===== config.mk =====
export PLATFORM = ihp-sg13g2
export DESIGN_NAME = m_sequence_gen
export DESIGN_NICKNAME = d
export VERILOG_FILES = /design/src/rtl/m_sequence_pkg.sv /design/src/rtl/m_sequence_word_packer.sv /design/src/rtl/m_sequence_gen.sv
export SDC_FILE = /design/constraint.sdc
export NUM_CORES = 1
export LEC_CHECK = 0
export BUFFER_PORTS_ARGS = -buffer_cell sg13g2_buf_2
export CAP_MARGIN = 25
export CORE_MARGIN = 22
export CORE_UTILIZATION = 28
export DETAILED_ROUTE_END_ITERATION = 12
export PLACE_DENSITY = 0.45
export SLEW_MARGIN = 10
export SYNTH_ARGS = -nofsm -noshare
export SYNTH_HDL_FRONTEND = slang
export SYNTH_SLANG_ARGS = --single-unit

===== constraint.sdc =====
create_clock -name clock -period 1.3 [get_ports clock]
set_clock_uncertainty 0.1 [all_clocks]
set_input_delay 0.26 -clock clock [delete_from_list [all_inputs] [get_ports clock]]
set_output_delay 0.26 -clock clock [all_outputs]
set_load 0.005 [all_outputs]

===== src/rtl/m_sequence_pkg.sv =====
// Shared constants and helpers for the m-sequence generator family:
// default primitive Galois tap masks and the maximal period length.
package m_sequence_pkg;

    localparam logic [1:0]  TAPS_2  = 2'h3;
    localparam logic [2:0]  TAPS_3  = 3'h6;
    localparam logic [3:0]  TAPS_4  = 4'hC;
    localparam logic [4:0]  TAPS_5  = 5'h14;
    localparam logic [5:0]  TAPS_6  = 6'h30;
    localparam logic [6:0]  TAPS_7  = 7'h60;
    localparam logic [7:0]  TAPS_8  = 8'hB8;
    localparam logic [8:0]  TAPS_9  = 9'h110;
    localparam logic [9:0]  TAPS_10 = 10'h240;
    localparam logic [10:0] TAPS_11 = 11'h500;
    localparam logic [11:0] TAPS_12 = 12'h829;
    localparam logic [12:0] TAPS_13 = 13'h100D;
    localparam logic [13:0] TAPS_14 = 14'h2015;
    localparam logic [14:0] TAPS_15 = 15'h6000;
    localparam logic [15:0] TAPS_16 = 16'hD008;
    localparam logic [16:0] TAPS_17 = 17'h12000;
    localparam logic [17:0] TAPS_18 = 18'h20400;
    localparam logic [18:0] TAPS_19 = 19'h40023;
    localparam logic [19:0] TAPS_20 = 20'h90000;
    localparam logic [20:0] TAPS_21 = 21'h140000;
    localparam logic [21:0] TAPS_22 = 22'h300000;
    localparam logic [22:0] TAPS_23 = 23'h420000;
    localparam logic [23:0] TAPS_24 = 24'hE10000;
    localparam logic [24:0] TAPS_25 = 25'h1200000;
    localparam logic [25:0] TAPS_26 = 26'h2000023;
    localparam logic [26:0] TAPS_27 = 27'h4000013;
    localparam logic [27:0] TAPS_28 = 28'h9000000;
    localparam logic [28:0] TAPS_29 = 29'h14000000;
    localparam logic [29:0] TAPS_30 = 30'h20000029;
    localparam logic [30:0] TAPS_31 = 31'h48000000;
    localparam logic [31:0] TAPS_32 = 32'h80200003;

    function automatic logic [32:0] period_len(input int width);
        return 33'((64'd1 << width) - 64'd1);
    endfunction

    function automatic logic [31:0] default_taps(input int width);
        case (width)
            2:       return 32'(TAPS_2);
            3:       return 32'(TAPS_3);
            4:       return 32'(TAPS_4);
            5:       return 32'(TAPS_5);
            6:       return 32'(TAPS_6);
            7:       return 32'(TAPS_7);
            8:       return 32'(TAPS_8);
            9:       return 32'(TAPS_9);
            10:      return 32'(TAPS_10);
            11:      return 32'(TAPS_11);
            12:      return 32'(TAPS_12);
            13:      return 32'(TAPS_13);
            14:      return 32'(TAPS_14);
            15:      return 32'(TAPS_15);
            16:      return 32'(TAPS_16);
            17:      return 32'(TAPS_17);
            18:      return 32'(TAPS_18);
            19:      return 32'(TAPS_19);
            20:      return 32'(TAPS_20);
            21:      return 32'(TAPS_21);
            22:      return 32'(TAPS_22);
            23:      return 32'(TAPS_23);
            24:      return 32'(TAPS_24);
            25:      return 32'(TAPS_25);
            26:      return 32'(TAPS_26);
            27:      return 32'(TAPS_27);
            28:      return 32'(TAPS_28);
            29:      return 32'(TAPS_29);
            30:      return 32'(TAPS_30);
            31:      return 32'(TAPS_31);
            32:      return 32'(TAPS_32);
            default: return 32'h0;
        endcase
    endfunction

endpackage


===== src/rtl/m_sequence_word_packer.sv =====
// Packs emitted sequence bits LSB-first into WORD_W-bit words and
// pulses o_word_valid for one cycle when a word completes.
module m_sequence_word_packer #(
    parameter int WORD_W = 8
) (
    input  logic              i_clock,
    input  logic              i_reset_n,
    input  logic              i_clear,
    input  logic              i_step,
    input  logic              i_bit,
    output logic [WORD_W-1:0] o_word,
    output logic              o_word_valid
);

    localparam int CW = $clog2(WORD_W + 1);

    logic [WORD_W-1:0] r_sr;
    logic [WORD_W-1:0] r_word;
    logic [CW-1:0]     r_cnt;
    logic              r_valid;
    logic [WORD_W-1:0] w_sr_next;
    logic              w_last;

    // New bits enter at the MSB so the oldest bit lands at bit 0.
    generate
        if (WORD_W == 1) begin : g_one
            assign w_sr_next = i_bit;
        end else begin : g_many
            assign w_sr_next = {i_bit, r_sr[WORD_W-1:1]};
        end
    endgenerate

    assign w_last = (r_cnt == CW'(WORD_W - 1));

    always_ff @(posedge i_clock) begin
        if (!i_reset_n) begin
            r_sr    <= '0;
            r_word  <= '0;
            r_cnt   <= '0;
            r_valid <= 1'b0;
        end else if (i_clear) begin
            r_cnt   <= '0;
            r_valid <= 1'b0;
        end else begin
            r_valid <= 1'b0;
            if (i_step) begin
                r_sr <= w_sr_next;
                if (w_last) begin
                    r_cnt   <= '0;
                    r_word  <= w_sr_next;
                    r_valid <= 1'b1;
                end else begin
                    r_cnt <= r_cnt + CW'(1);
                end
            end
        end
    end

    assign o_word       = r_word;
    assign o_word_valid = r_valid;

endmodule


===== src/rtl/m_sequence_gen.sv =====
// Galois LFSR m-sequence generator with seed/tap loading and lock-up
// recovery. Define M_SEQ_PERIOD_CHECK_EN to build the period checker.
module m_sequence_gen
    import m_sequence_pkg::*;
#(
    parameter int               WIDTH  = 4,
    parameter logic [WIDTH-1:0] TAPS   = WIDTH'(default_taps(WIDTH)),
    parameter logic [WIDTH-1:0] SEED   = WIDTH'(3),
    parameter int               WORD_W = 8
) (
    input  logic              clock,
    input  logic              reset,
    input  logic              enable,
    input  logic              load,
    input  logic [WIDTH-1:0]  load_seed,
    input  logic [WIDTH-1:0]  load_taps,
    output logic              out,
    output logic [WIDTH-1:0]  state,
    output logic              sync,
    output logic              lockup,
    output logic [WORD_W-1:0] word,
    output logic              word_valid,
    output logic              period_error
);

    logic [WIDTH-1:0] r_state;
    logic [WIDTH-1:0] r_seed;
    logic [WIDTH-1:0] r_taps;
    logic             r_lockup;
    logic [WIDTH-1:0] w_next;
    logic [WIDTH-1:0] w_ld_seed;
    logic             w_zero;
    logic             w_step;
    logic             w_sync;

    assign w_zero    = (r_state == '0);
    assign w_ld_seed = (load_seed == '0) ? SEED : load_seed;
    assign w_step    = enable & ~load & ~w_zero;
    assign w_next    = (r_state >> 1) ^ (r_state[0] ? r_taps : '0);
    assign w_sync    = enable & (r_state == r_seed);

    // Priority: reset, load, all-zero recovery, then a normal step.
    always_ff @(posedge clock) begin
        if (!reset) begin
            r_state  <= SEED;
            r_seed   <= SEED;
            r_taps   <= TAPS;
            r_lockup <= 1'b0;
        end else if (load) begin
            r_state  <= w_ld_seed;
            r_seed   <= w_ld_seed;
            r_taps   <= load_taps;
            r_lockup <= (load_seed == '0);
        end else if (w_zero) begin
            r_state  <= r_seed;
            r_lockup <= 1'b1;
        end else begin
            r_lockup <= 1'b0;
            if (enable) begin
                r_state <= w_next;
            end
        end
    end

    m_sequence_word_packer #(
        .WORD_W (WORD_W)
    ) u_packer (
        .i_clock      (clock),
        .i_reset_n    (reset),
        .i_clear      (load),
        .i_step       (w_step),
        .i_bit        (r_state[0]),
        .o_word       (word),
        .o_word_valid (word_valid)
    );

`ifdef M_SEQ_PERIOD_CHECK_EN
    logic [32:0] r_pcnt;
    logic        r_seen;
    logic        r_perr;

    // The count includes the step taken in the sync cycle itself.
    always_ff @(posedge clock) begin
        if (!reset || load) begin
            r_pcnt <= '0;
            r_seen <= 1'b0;
            r_perr <= 1'b0;
        end else if (w_step) begin
            if (w_sync) begin
                if (r_seen && (r_pcnt != period_len(WIDTH))) begin
                    r_perr <= 1'b1;
                end
                r_seen <= 1'b1;
                r_pcnt <= 33'd1;
            end else begin
                r_pcnt <= r_pcnt + 33'd1;
            end
        end
    end

    assign period_error = r_perr;
`else
    assign period_error = 1'b0;
`endif

    assign out    = r_state[0];
    assign state  = r_state;
    assign sync   = w_sync;
    assign lockup = r_lockup;

endmodule

==> metrics.cfg, run 1 <==
[run_status]
status = finished, final reports clean

[synthesis]
syn_inst = 170
yosysWarnings = 1
synth_ff_type = dfrbpq_1
ys_ff_latch = 33
synth_cell_types = 28
ys_top_cells_by_area = dfrbpq_1 (54%), o21ai_1 (6.6%), nand2_1 (5.3%)
synth_top_area_share_pct = 53.8
syn_area_um2 = 3000
ys_seq_area_share_pct = 53.8
yosysTopAreaCell = dfrbpq_1
syn_area_per_cell_um2 = 17.7

[clock_tree]
htreeDepth = 3
clk_latency_ns = 0.22
numClockSinks = 33
ctsHoldBuffers = 0
cts-buffers-inserted = 9
cts-root-buf = buf_4
postCtsSetupBuffers = 0
clockBufferDepth = 2
path_clk_slew_ns = 0.04
cts_tree = built

[route]
vias_per_cell = 5.09
dr_wl_metal4_um = 29
vias = 1298
first_pass_iters = 4
antenna_left = 0
route.metal3.wl_um = 2550
drt-initial-drc-count = 57
route.detailed.drc = 0
avgRoutedWirePerCell_um = 21.8
wl_metal2_um = 2980
wl_um = 5550

[sta]
final-hold-violation-count = 0
fmax_ghz = 0.816
max_slew_margin_pct = 88.2
post-route-period-util_pct = 94.2
slew_violations = 0
timing.hold.ws_ns = 0.136
fin_crit_ns = 1.23
fin_setup_tns_ns = 0
tightestPinTransition_ns = 0.296
setup_viol = 0
worst_slack_ns = 0.0748
rsz0062_at_grt = false
drv_fanout = 0

[critical_path]
r2r-start = u_packer.r_cnt[0]$_SDFFE_PP0P_
rr_worst_depth = 5
cp-start-kind = register
worstReg2RegEnd = u_packer.o_word[1]$_SDFFE_PN0P_
critPathMaxFanout = 4
path_class = reg -> out
cp-end-kind = primary output
worstPathRequired_ns = 0.94
worstPathArrival_ns = 0.87
r2r_slack_ns = 0.13

[min_path]
hold_path.startpoint = load_taps[3]
hold_path.class = in -> reg
hold_depth = 3
hold-path-endpoint = r_taps[3]$_SDFFE_PN1P_

[global_route]
grt_pass1_wl_um = 8750
antenna_found_initial = 0
grt_max_degree = 9
grt-ovfl-total = 0
track_usage_pct = 3.75
grt_pass1_vias = 1425

[final_layout]
diodes = 0
seqCellArea_um2 = 1620
layout_common_cells = tiehi (33), buf_2 (32), dfrbpq_1 (31)
layout_commonest_cell = tiehi
drive_gt1_share_pct = 19.2
multi_input_area_um2 = 1190
finalNonFillerCells = 255
utilization_pct = 34.9
n_fill_cell = 702
nets = 262
synthToLayoutAreaGrowth_pct = 22.3
design_area_um2 = 3670

[die]
ios = 29
tap_cells = 0
dieArea_um2 = 21800
die_h_um = 148
start_util_pct = 28.5
rows = 27
coreArea_um2 = 10500
dieWidth_um = 148

[flow_run]
maxCapViolCount = 0

[power]
p_per_area_nw_per_um2 = 572
p_leak_nw = 440
power_mw = 2.10
irDropWorstVdd_mv = 3.79

[placement]
hpwl_um = 4320
gp_congestion = 0.482
portBuffers = 27
dp_slack_ns = 0.0126
placed_area_um2 = 3500
dpl.cell_count = 239

## cell families after synthesis
group / share of synthesized area [%]
DFF: 53.8
buffers and inverters: 6.04
muxes: 1.81
xor gates and xnor gates: 4.83
other: 0.483
and+or+nand+nor: 22.8
AOI/OAI and AO/OA: 10.2
## layer usage
metal | track usage [%] | vias up | part of all wire (%)
Metal1 | - | 729 | -
Metal3 | 6.08 | 4 | 46
Metal5 | 0 | - | 0
Metal4 | 0 | 0 | 0.52
Metal2 | 9.32 | 565 | 54
## how the worst max path moves through the flow
stage	to	startpoint	cells after the start	slack, ns
after floorplan	u_packer.o_word_valid$_SDFF_PP0_	state[0]$_SDFFE_PN1P_	5	0.16
after global placement	u_packer.o_word[1]$_SDFFE_PN0P_	enable	6	0.02
after detailed placement	u_packer.o_word[1]$_SDFFE_PN0P_	enable	6	0.01
after CTS	sync	state[2]$_SDFFE_PN0P_	4	0.00004
after global routing	sync	state[0]$_SDFFE_PN1P_	4	0.01
final	sync	state[1]$_SDFFE_PN1P_	4	0.07
## cell usage after synthesis, drive strengths merged, types with 2 or more instances
| cell type | n |
|---|---|
| a21oi | 2 |
| a221oi | 3 |
| a22oi | 3 |
| and2 | 8 |
| buf | 12 |
| dfrbpq | 33 |
| inv | 3 |
| mux2 | 3 |
| nand2 | 22 |
| nand2b | 14 |
| nand3 | 12 |
| nor2 | 7 |
| nor3 | 7 |
| nor4 | 2 |
| o21ai | 22 |
| xnor2 | 7 |
| xor2 | 3 |
## layout make-up
cell class                 instances  area share [%]
timing repair buffer              49            11.7
tie                               34            6.72
multi-input combinational        120            32.4
inverter                           3           0.445
clock buffer                       9            3.56
clock inverter                     7            1.04
sequential                        33            44.1
## registers in the layout, summed over array words and instances, names as in the netlist
signal,flops
lockup,1
u_packer.r_sr,7
u_packer.o_word_valid,1
r_seed,4
u_packer.o_word,8
u_packer.r_cnt,4
state,4
r_taps,4
## critical path, cell delays in order (launching register included)
cell and delay [ns]:
dfrbpq_1 0.24, xnor2_1 0.12, nand3_1 0.09, nor3_1 0.10, buf_2 0.10
## report_power, final
group | internal [mW] | total [mW] | switching [mW]
combinational | 0.0719 | 0.156 | 0.0845
sequential | 1.39 | 1.41 | 0.0184
clock | 0.270 | 0.533 | 0.263
total | 1.73 | 2.10 | 0.366
## repair_timing
action                                  4_1_cts  5_1_grt
hold endpoints to repair                      0        0
gates resized for setup                       1        2
endpoints found under the setup margin        1        1
cloned                                        0        0
Note: power is estimated with default switching activity, not from simulation.
==> run 2: changes to the inputs <==
--- a/config.mk
+++ b/config.mk
@@ -10,7 +10,7 @@
 export CORE_MARGIN = 22
 export CORE_UTILIZATION = 28
 export DETAILED_ROUTE_END_ITERATION = 12
-export PLACE_DENSITY = 0.45
+export PLACE_DENSITY = 0.55
 export SLEW_MARGIN = 10
 export SYNTH_ARGS = -nofsm -noshare
 export SYNTH_HDL_FRONTEND = slang
==> run 2 against run 1 <==
- combinational power grew 9.6%
- sequential share of layout area shrank 0.60 points
- register-to-register slack lost 0.02 ns
- non-clock buffer count grew 7
- routed wire length shrank 2.1%
- hold slack lost 0.019 ns
- critical path type unchanged
- first-iteration DRC count shrank 23%
==> metrics.cfg, run 2 (synthesis gave the netlist of run 1 again) <==
[power]
p_per_area_nw_per_um2 = 564  ; -1.3%
irDropWorstVdd_mv = 4.87  ; +29%
power_mw = 2.11  ; +0.44%
p_leak_nw = 431  ; -2.2%

[min_path]
hold_path.class = in -> reg

[critical_path]
path_cells = xnor2_1 > nand3_1 > nor3_1 > buf_2
r2r_slack_ns = 0.11  ; -0.02 ns
worstPathRequired_ns = 0.94  ; about the same
path_class = reg -> out
slowest_delay_ns = 0.22  ; -0.02 ns
path_buf_inv = 1  ; unchanged
critical-path-top-delay-family = flip-flops
cp-end-kind = primary output
worstPathArrival_ns = 0.85  ; -0.02 ns
cp-start-kind = register
slowest_stage = dfrbpq_1
critPathMaxFanout = 3  ; -1

[final_layout]
diodes = 0  ; unchanged
nets = 269  ; +2.7%
drive_gt1_share_pct = 20.2  ; +1.0 points
design_area_um2 = 3740  ; +1.7%
synthToLayoutAreaGrowth_pct = 24.4
layout_commonest_cell = tiehi
utilization_pct = 35.5  ; +0.60 points
largest_register_ffs = 8  ; unchanged
layout_common_cells = tiehi (33), buf_2 (32), dfrbpq_1 (28)
finalNonFillerCells = 262  ; +2.7%

[sta]
setup_viol = 0  ; unchanged
tightestPinTransition_ns = 0.244  ; -0.0517 ns
fin_setup_tns_ns = 0  ; unchanged
worst_slack_ns = 0.0882  ; +0.0134 ns
drv_fanout = 0  ; unchanged
timing.hold.ws_ns = 0.117  ; -0.0195 ns
post-route-period-util_pct = 93.2  ; -1.0 points
fmax_ghz = 0.825  ; +1.1%
max_slew_margin_pct = 90.3  ; +2.1 points
slew_violations = 0  ; unchanged
final-hold-violation-count = 0  ; unchanged
fin_crit_ns = 1.21  ; -0.0134 ns

[clock_tree]
htreeDepth = 3  ; unchanged
clk_latency_ns = 0.23  ; about the same
cts-buffers-inserted = 9  ; unchanged
clockBufferDepth = 2  ; unchanged
cts_tree = built
cts-root-buf = buf_4
numClockSinks = 33  ; unchanged
path_clk_slew_ns = 0.04  ; about the same
ctsHoldBuffers = 0  ; unchanged

[die]
die_h_um = 148  ; unchanged
ios = 29  ; unchanged
coreArea_um2 = 10500  ; unchanged
tap_cells = 0  ; unchanged
dieArea_um2 = 21800  ; unchanged
dieWidth_um = 148  ; unchanged
rows = 27  ; unchanged
start_util_pct = 28.5  ; unchanged

[flow_run]
maxCapViolCount = 0  ; unchanged

[route]
vias = 1297  ; -0.077%
vias_per_cell = 4.95  ; -2.7%
drt-initial-drc-count = 44  ; -23%
antenna_left = 0  ; unchanged
wl_um = 5430  ; -2.1%
route.detailed.drc = 0  ; unchanged
first_pass_iters = 4  ; unchanged
avgRoutedWirePerCell_um = 20.7  ; -4.7%

[global_route]
antenna_found_initial = 0  ; unchanged
grt_max_degree = 9  ; unchanged
grt-ovfl-total = 0  ; unchanged
track_usage_pct = 3.65  ; -0.10 points
grt_pass1_vias = 1363  ; -4.4%
grt_pass1_wl_um = 8420  ; -3.7%

[run_status]
status = finished, final reports clean

[placement]
gp_congestion = 0.485  ; +0.64%
hpwl_um = 4190  ; -2.9%
portBuffers = 27  ; unchanged
dpl.cell_count = 240  ; +0.42%
dp_slack_ns = 0.0613  ; +0.0487 ns
placed_area_um2 = 3490  ; -0.26%

run 2: changes by cell type in the layout (fill, tap and decap cells not counted), sizes merged:
cell,previous run,this run
buf,58,65
run 2: layout make-up:
cell class | count | area [µm²]
Fill cell | 721 | 6800
Sequential cell | 33 | 1630
Multi-Input combinational cell | 120 | 1190
Timing Repair Buffer | 56 | 488
Tie cell | 34 | 247
Clock buffer | 9 | 131
Clock inverter | 7 | 38.1
Inverter | 3 | 16.3
run 2: where the power goes:
group	total, mW	internal [mW]	switching, mW
sequential	1.41	1.39	0.0156
combinational	0.171	0.0814	0.0891
clock	0.528	0.269	0.259
total	2.11	1.75	0.363
run 2: worst paths after layout:
kind | from | end | cells after the start
setup reg to reg | state[0]$_SDFFE_PN1P_ | u_packer.r_sr[3]$_SDFFE_PN0P_ | 6
setup / recovery | r_seed[1]$_SDFFE_PN1P_ | sync | 4
hold / removal | load_taps[3] | r_taps[3]$_SDFFE_PN1P_ | 3
hold reg to reg | u_packer.r_cnt[3]$_SDFFE_PP0P_ | u_packer.r_cnt[3]$_SDFFE_PP0P_ | 2
run 2: routing by layer:
metal	global-route usage [%]	up-vias	wire, µm	share of wire (%)
Metal2	9.15	543	2960	54
Metal1	-	750	-	-
Metal3	5.85	4	2460	45
Metal5	0	-	0	0
Metal4	0	0	18	0.33
run 2: timing repair:
action	in CTS	in global routing
pin swaps	0	0
hold endpoints to repair	0	0
setup endpoints to repair	1	1
setup buffers	0	7
resized for setup	3	2
run 2: worst reg2reg max path, stage delays in order, from the launching register on:
cell and delay (ns):
dfrbpq_2 0.20, buf_4 0.09, or4_2 0.27, nand3_1 0.14, buf_2 0.16, nand2b_1 0.07, o21ai_1 0.04
==> run 3: changes to the inputs <==
--- a/config.mk
+++ b/config.mk
@@ -8,9 +8,9 @@
 export BUFFER_PORTS_ARGS = -buffer_cell sg13g2_buf_2
 export CAP_MARGIN = 25
 export CORE_MARGIN = 22
-export CORE_UTILIZATION = 28
+export CORE_UTILIZATION = 60
 export DETAILED_ROUTE_END_ITERATION = 12
-export PLACE_DENSITY = 0.55
+export PLACE_DENSITY = 0.95
 export SLEW_MARGIN = 10
 export SYNTH_ARGS = -nofsm -noshare
 export SYNTH_HDL_FRONTEND = slang
==> constraint.sdc (replaced) <==
create_clock -name clock -period 1.5 [get_ports clock]
set_clock_uncertainty 0.1 [all_clocks]
set_input_delay 0.3 -clock clock [delete_from_list [all_inputs] [get_ports clock]]
set_output_delay 0.3 -clock clock [all_outputs]
set_load 0.005 [all_outputs]
==> run 3 against run 2 <==
- count of clock-buffer cells in the layout unchanged
- first-iteration DRC count increased to 3.2 times the previous value
- routed wire length decreased by 7.0%
- total power decreased by 15%
- critical path depth increased by 1
- final cell count decreased by 6.5%
- flip-flop and latch count unchanged
- hold slack improved by 0.060 ns
- non-clock buffer count decreased by 17
- die area decreased by 40%
- global-route usage increased by 2.3 points
- highest routed layer is now Metal5
==> metrics.cfg, run 3 (synthesis gave the netlist of run 1 again) <==
[final_layout]
layout_commonest_cell = tiehi
diodes = 0  ; unchanged
drive_gt1_share_pct = 18.0  ; -2.3 points
largest_register_ffs = 8  ; unchanged
finalNonFillerCells = 245  ; -6.5%
layout_common_cells = tiehi (33), dfrbpq_1 (32), buf_2 (28)
design_area_um2 = 3580  ; -4.1%
synthToLayoutAreaGrowth_pct = 19.3
nets = 252  ; -6.3%

[sta]
fin_setup_tns_ns = 0  ; unchanged
max_slew_margin_pct = 87.1  ; -3.2 points
tightestPinTransition_ns = 0.323  ; +0.0791 ns
final-hold-violation-count = 0  ; unchanged
fmax_ghz = 0.733
drv_fanout = 0  ; unchanged
fin_crit_ns = 1.36
setup_viol = 0  ; unchanged
rsz0062_at_grt = false
slew_violations = 0  ; unchanged
post-route-period-util_pct = 91.0

[flow_run]
maxCapViolCount = 0  ; unchanged

[power]
p_per_area_nw_per_um2 = 501  ; -11%
irDropWorstVdd_mv = 3.06  ; -37%
power_mw = 1.79  ; -15%
p_leak_nw = 95.0  ; -78%

[route]
vias_per_cell = 5.31  ; +7.2%
first_pass_iters = 4  ; unchanged
avgRoutedWirePerCell_um = 20.6  ; -0.54%
wl_um = 5050  ; -7.0%
antenna_left = 0  ; unchanged
route.detailed.drc = 0  ; unchanged
drt-initial-drc-count = 139  ; +220%
vias = 1300  ; +0.23%

[global_route]
grt_pass1_vias = 1363  ; unchanged
grt-ovfl-total = 0  ; unchanged
track_usage_pct = 5.95  ; +2.3 points
grt_max_degree = 9  ; unchanged
use_metal4_pct = 0.152  ; +0.15 points
grt-busiest-layer = Metal2
grt_use_metal3_pct = 8.37  ; +2.5 points
metal2_usage_pct = 16.4  ; +7.2 points
grt_pass1_wl_um = 8230  ; -2.3%
antenna_found_initial = 0  ; unchanged

[placement]
hpwl_um = 3840  ; -8.6%
gp_congestion = 0.495  ; +2.1%
dpl.cell_count = 229  ; -4.6%
portBuffers = 27  ; unchanged
placed_area_um2 = 3410  ; -2.4%

[die]
rows = 18  ; -33%
coreArea_um2 = 4800  ; -54%
dieWidth_um = 115  ; -22%
die_h_um = 115  ; -22%
tap_cells = 0  ; unchanged
ios = 29  ; unchanged
start_util_pct = 62.5  ; +34 points
dieArea_um2 = 13200  ; -40%

[clock_tree]
cts-root-buf = buf_4
clk_latency_ns = 0.22  ; about the same
htreeDepth = 3  ; unchanged
path_clk_slew_ns = 0.04  ; about the same
ctsHoldBuffers = 0  ; unchanged
cts-buffers-inserted = 9  ; unchanged
numClockSinks = 33  ; unchanged
clockBufferDepth = 2  ; unchanged
cts_tree = built

[critical_path]
critPathMaxFanout = 7  ; +4
worstPathArrival_ns = 0.96  ; +0.11 ns
worstPathRequired_ns = 1.10  ; +0.16 ns
cp-end-kind = primary output
path_class = reg -> out
cp-start-kind = register

[run_status]
status = finished, final reports clean

[min_path]
hold_path.class = in -> reg

## run 3: report_power, final
group	total (mW)	internal [mW]	switching, mW
clock	0.444	0.233	0.211
combinational	0.122	0.0560	0.0663
sequential	1.23	1.21	0.0208
## run 3: layout make-up
class                           count  area [µm²]
Tie cell                           34         247
Fill cell                         214        1220
Inverter                            3        16.3
Timing Repair Buffer               39         341
Clock inverter                      7        38.1
Clock buffer                        9         131
Multi-Input combinational cell    120        1190
Sequential cell                    33        1620
## run 3: path summary, 6_finish.rpt
kind,startpoint,to,slack [ns],cells past startpoint
max,state[0]$_SDFFE_PN1P_,sync,0.14,5
min,load_taps[2],r_taps[2]$_SDFFE_PN1P_,0.18,3
max reg2reg,state[1]$_SDFFE_PN1P_,u_packer.r_sr[5]$_SDFFE_PN0P_,0.18,4
min reg2reg,u_packer.r_cnt[3]$_SDFFE_PP0P_,u_packer.r_cnt[3]$_SDFFE_PP0P_,0.19,2
## run 3: metal layers
| metal | share of wire (%) | routed length [µm] |
|---|---|---|
| Metal5 | 0.16 | 8 |
| Metal3 | 41 | 2080 |
| Metal2 | 56 | 2830 |
| Metal4 | 2.7 | 138 |
## run 3: critical path: stages (launching register included)
cell and delay, ns:
dfrbpq_2 0.22, buf_4 0.13, xnor2_1 0.10, nand3_1 0.09
nor3_1 0.11, buf_2 0.11
## run 3: what timing repair did
action                                  in CTS  in global routing
resized for setup                            0                  2
setup buffers                                0                  0
endpoints found under the setup margin       0                  1
## run 3: stage by stage
step	hold slack, ns	utilization [%]	setup slack [ns]
3_3_place_gp	0.163	70.9	0.207
4_1_cts	0.166	74.5	0.0591
5_1_grt	0.159	74.6	0.0511
6_report	0.176	74.6	0.135
3_5_place_dp	0.177	70.9	0.156
2_1_floorplan	0.151	-	0.333
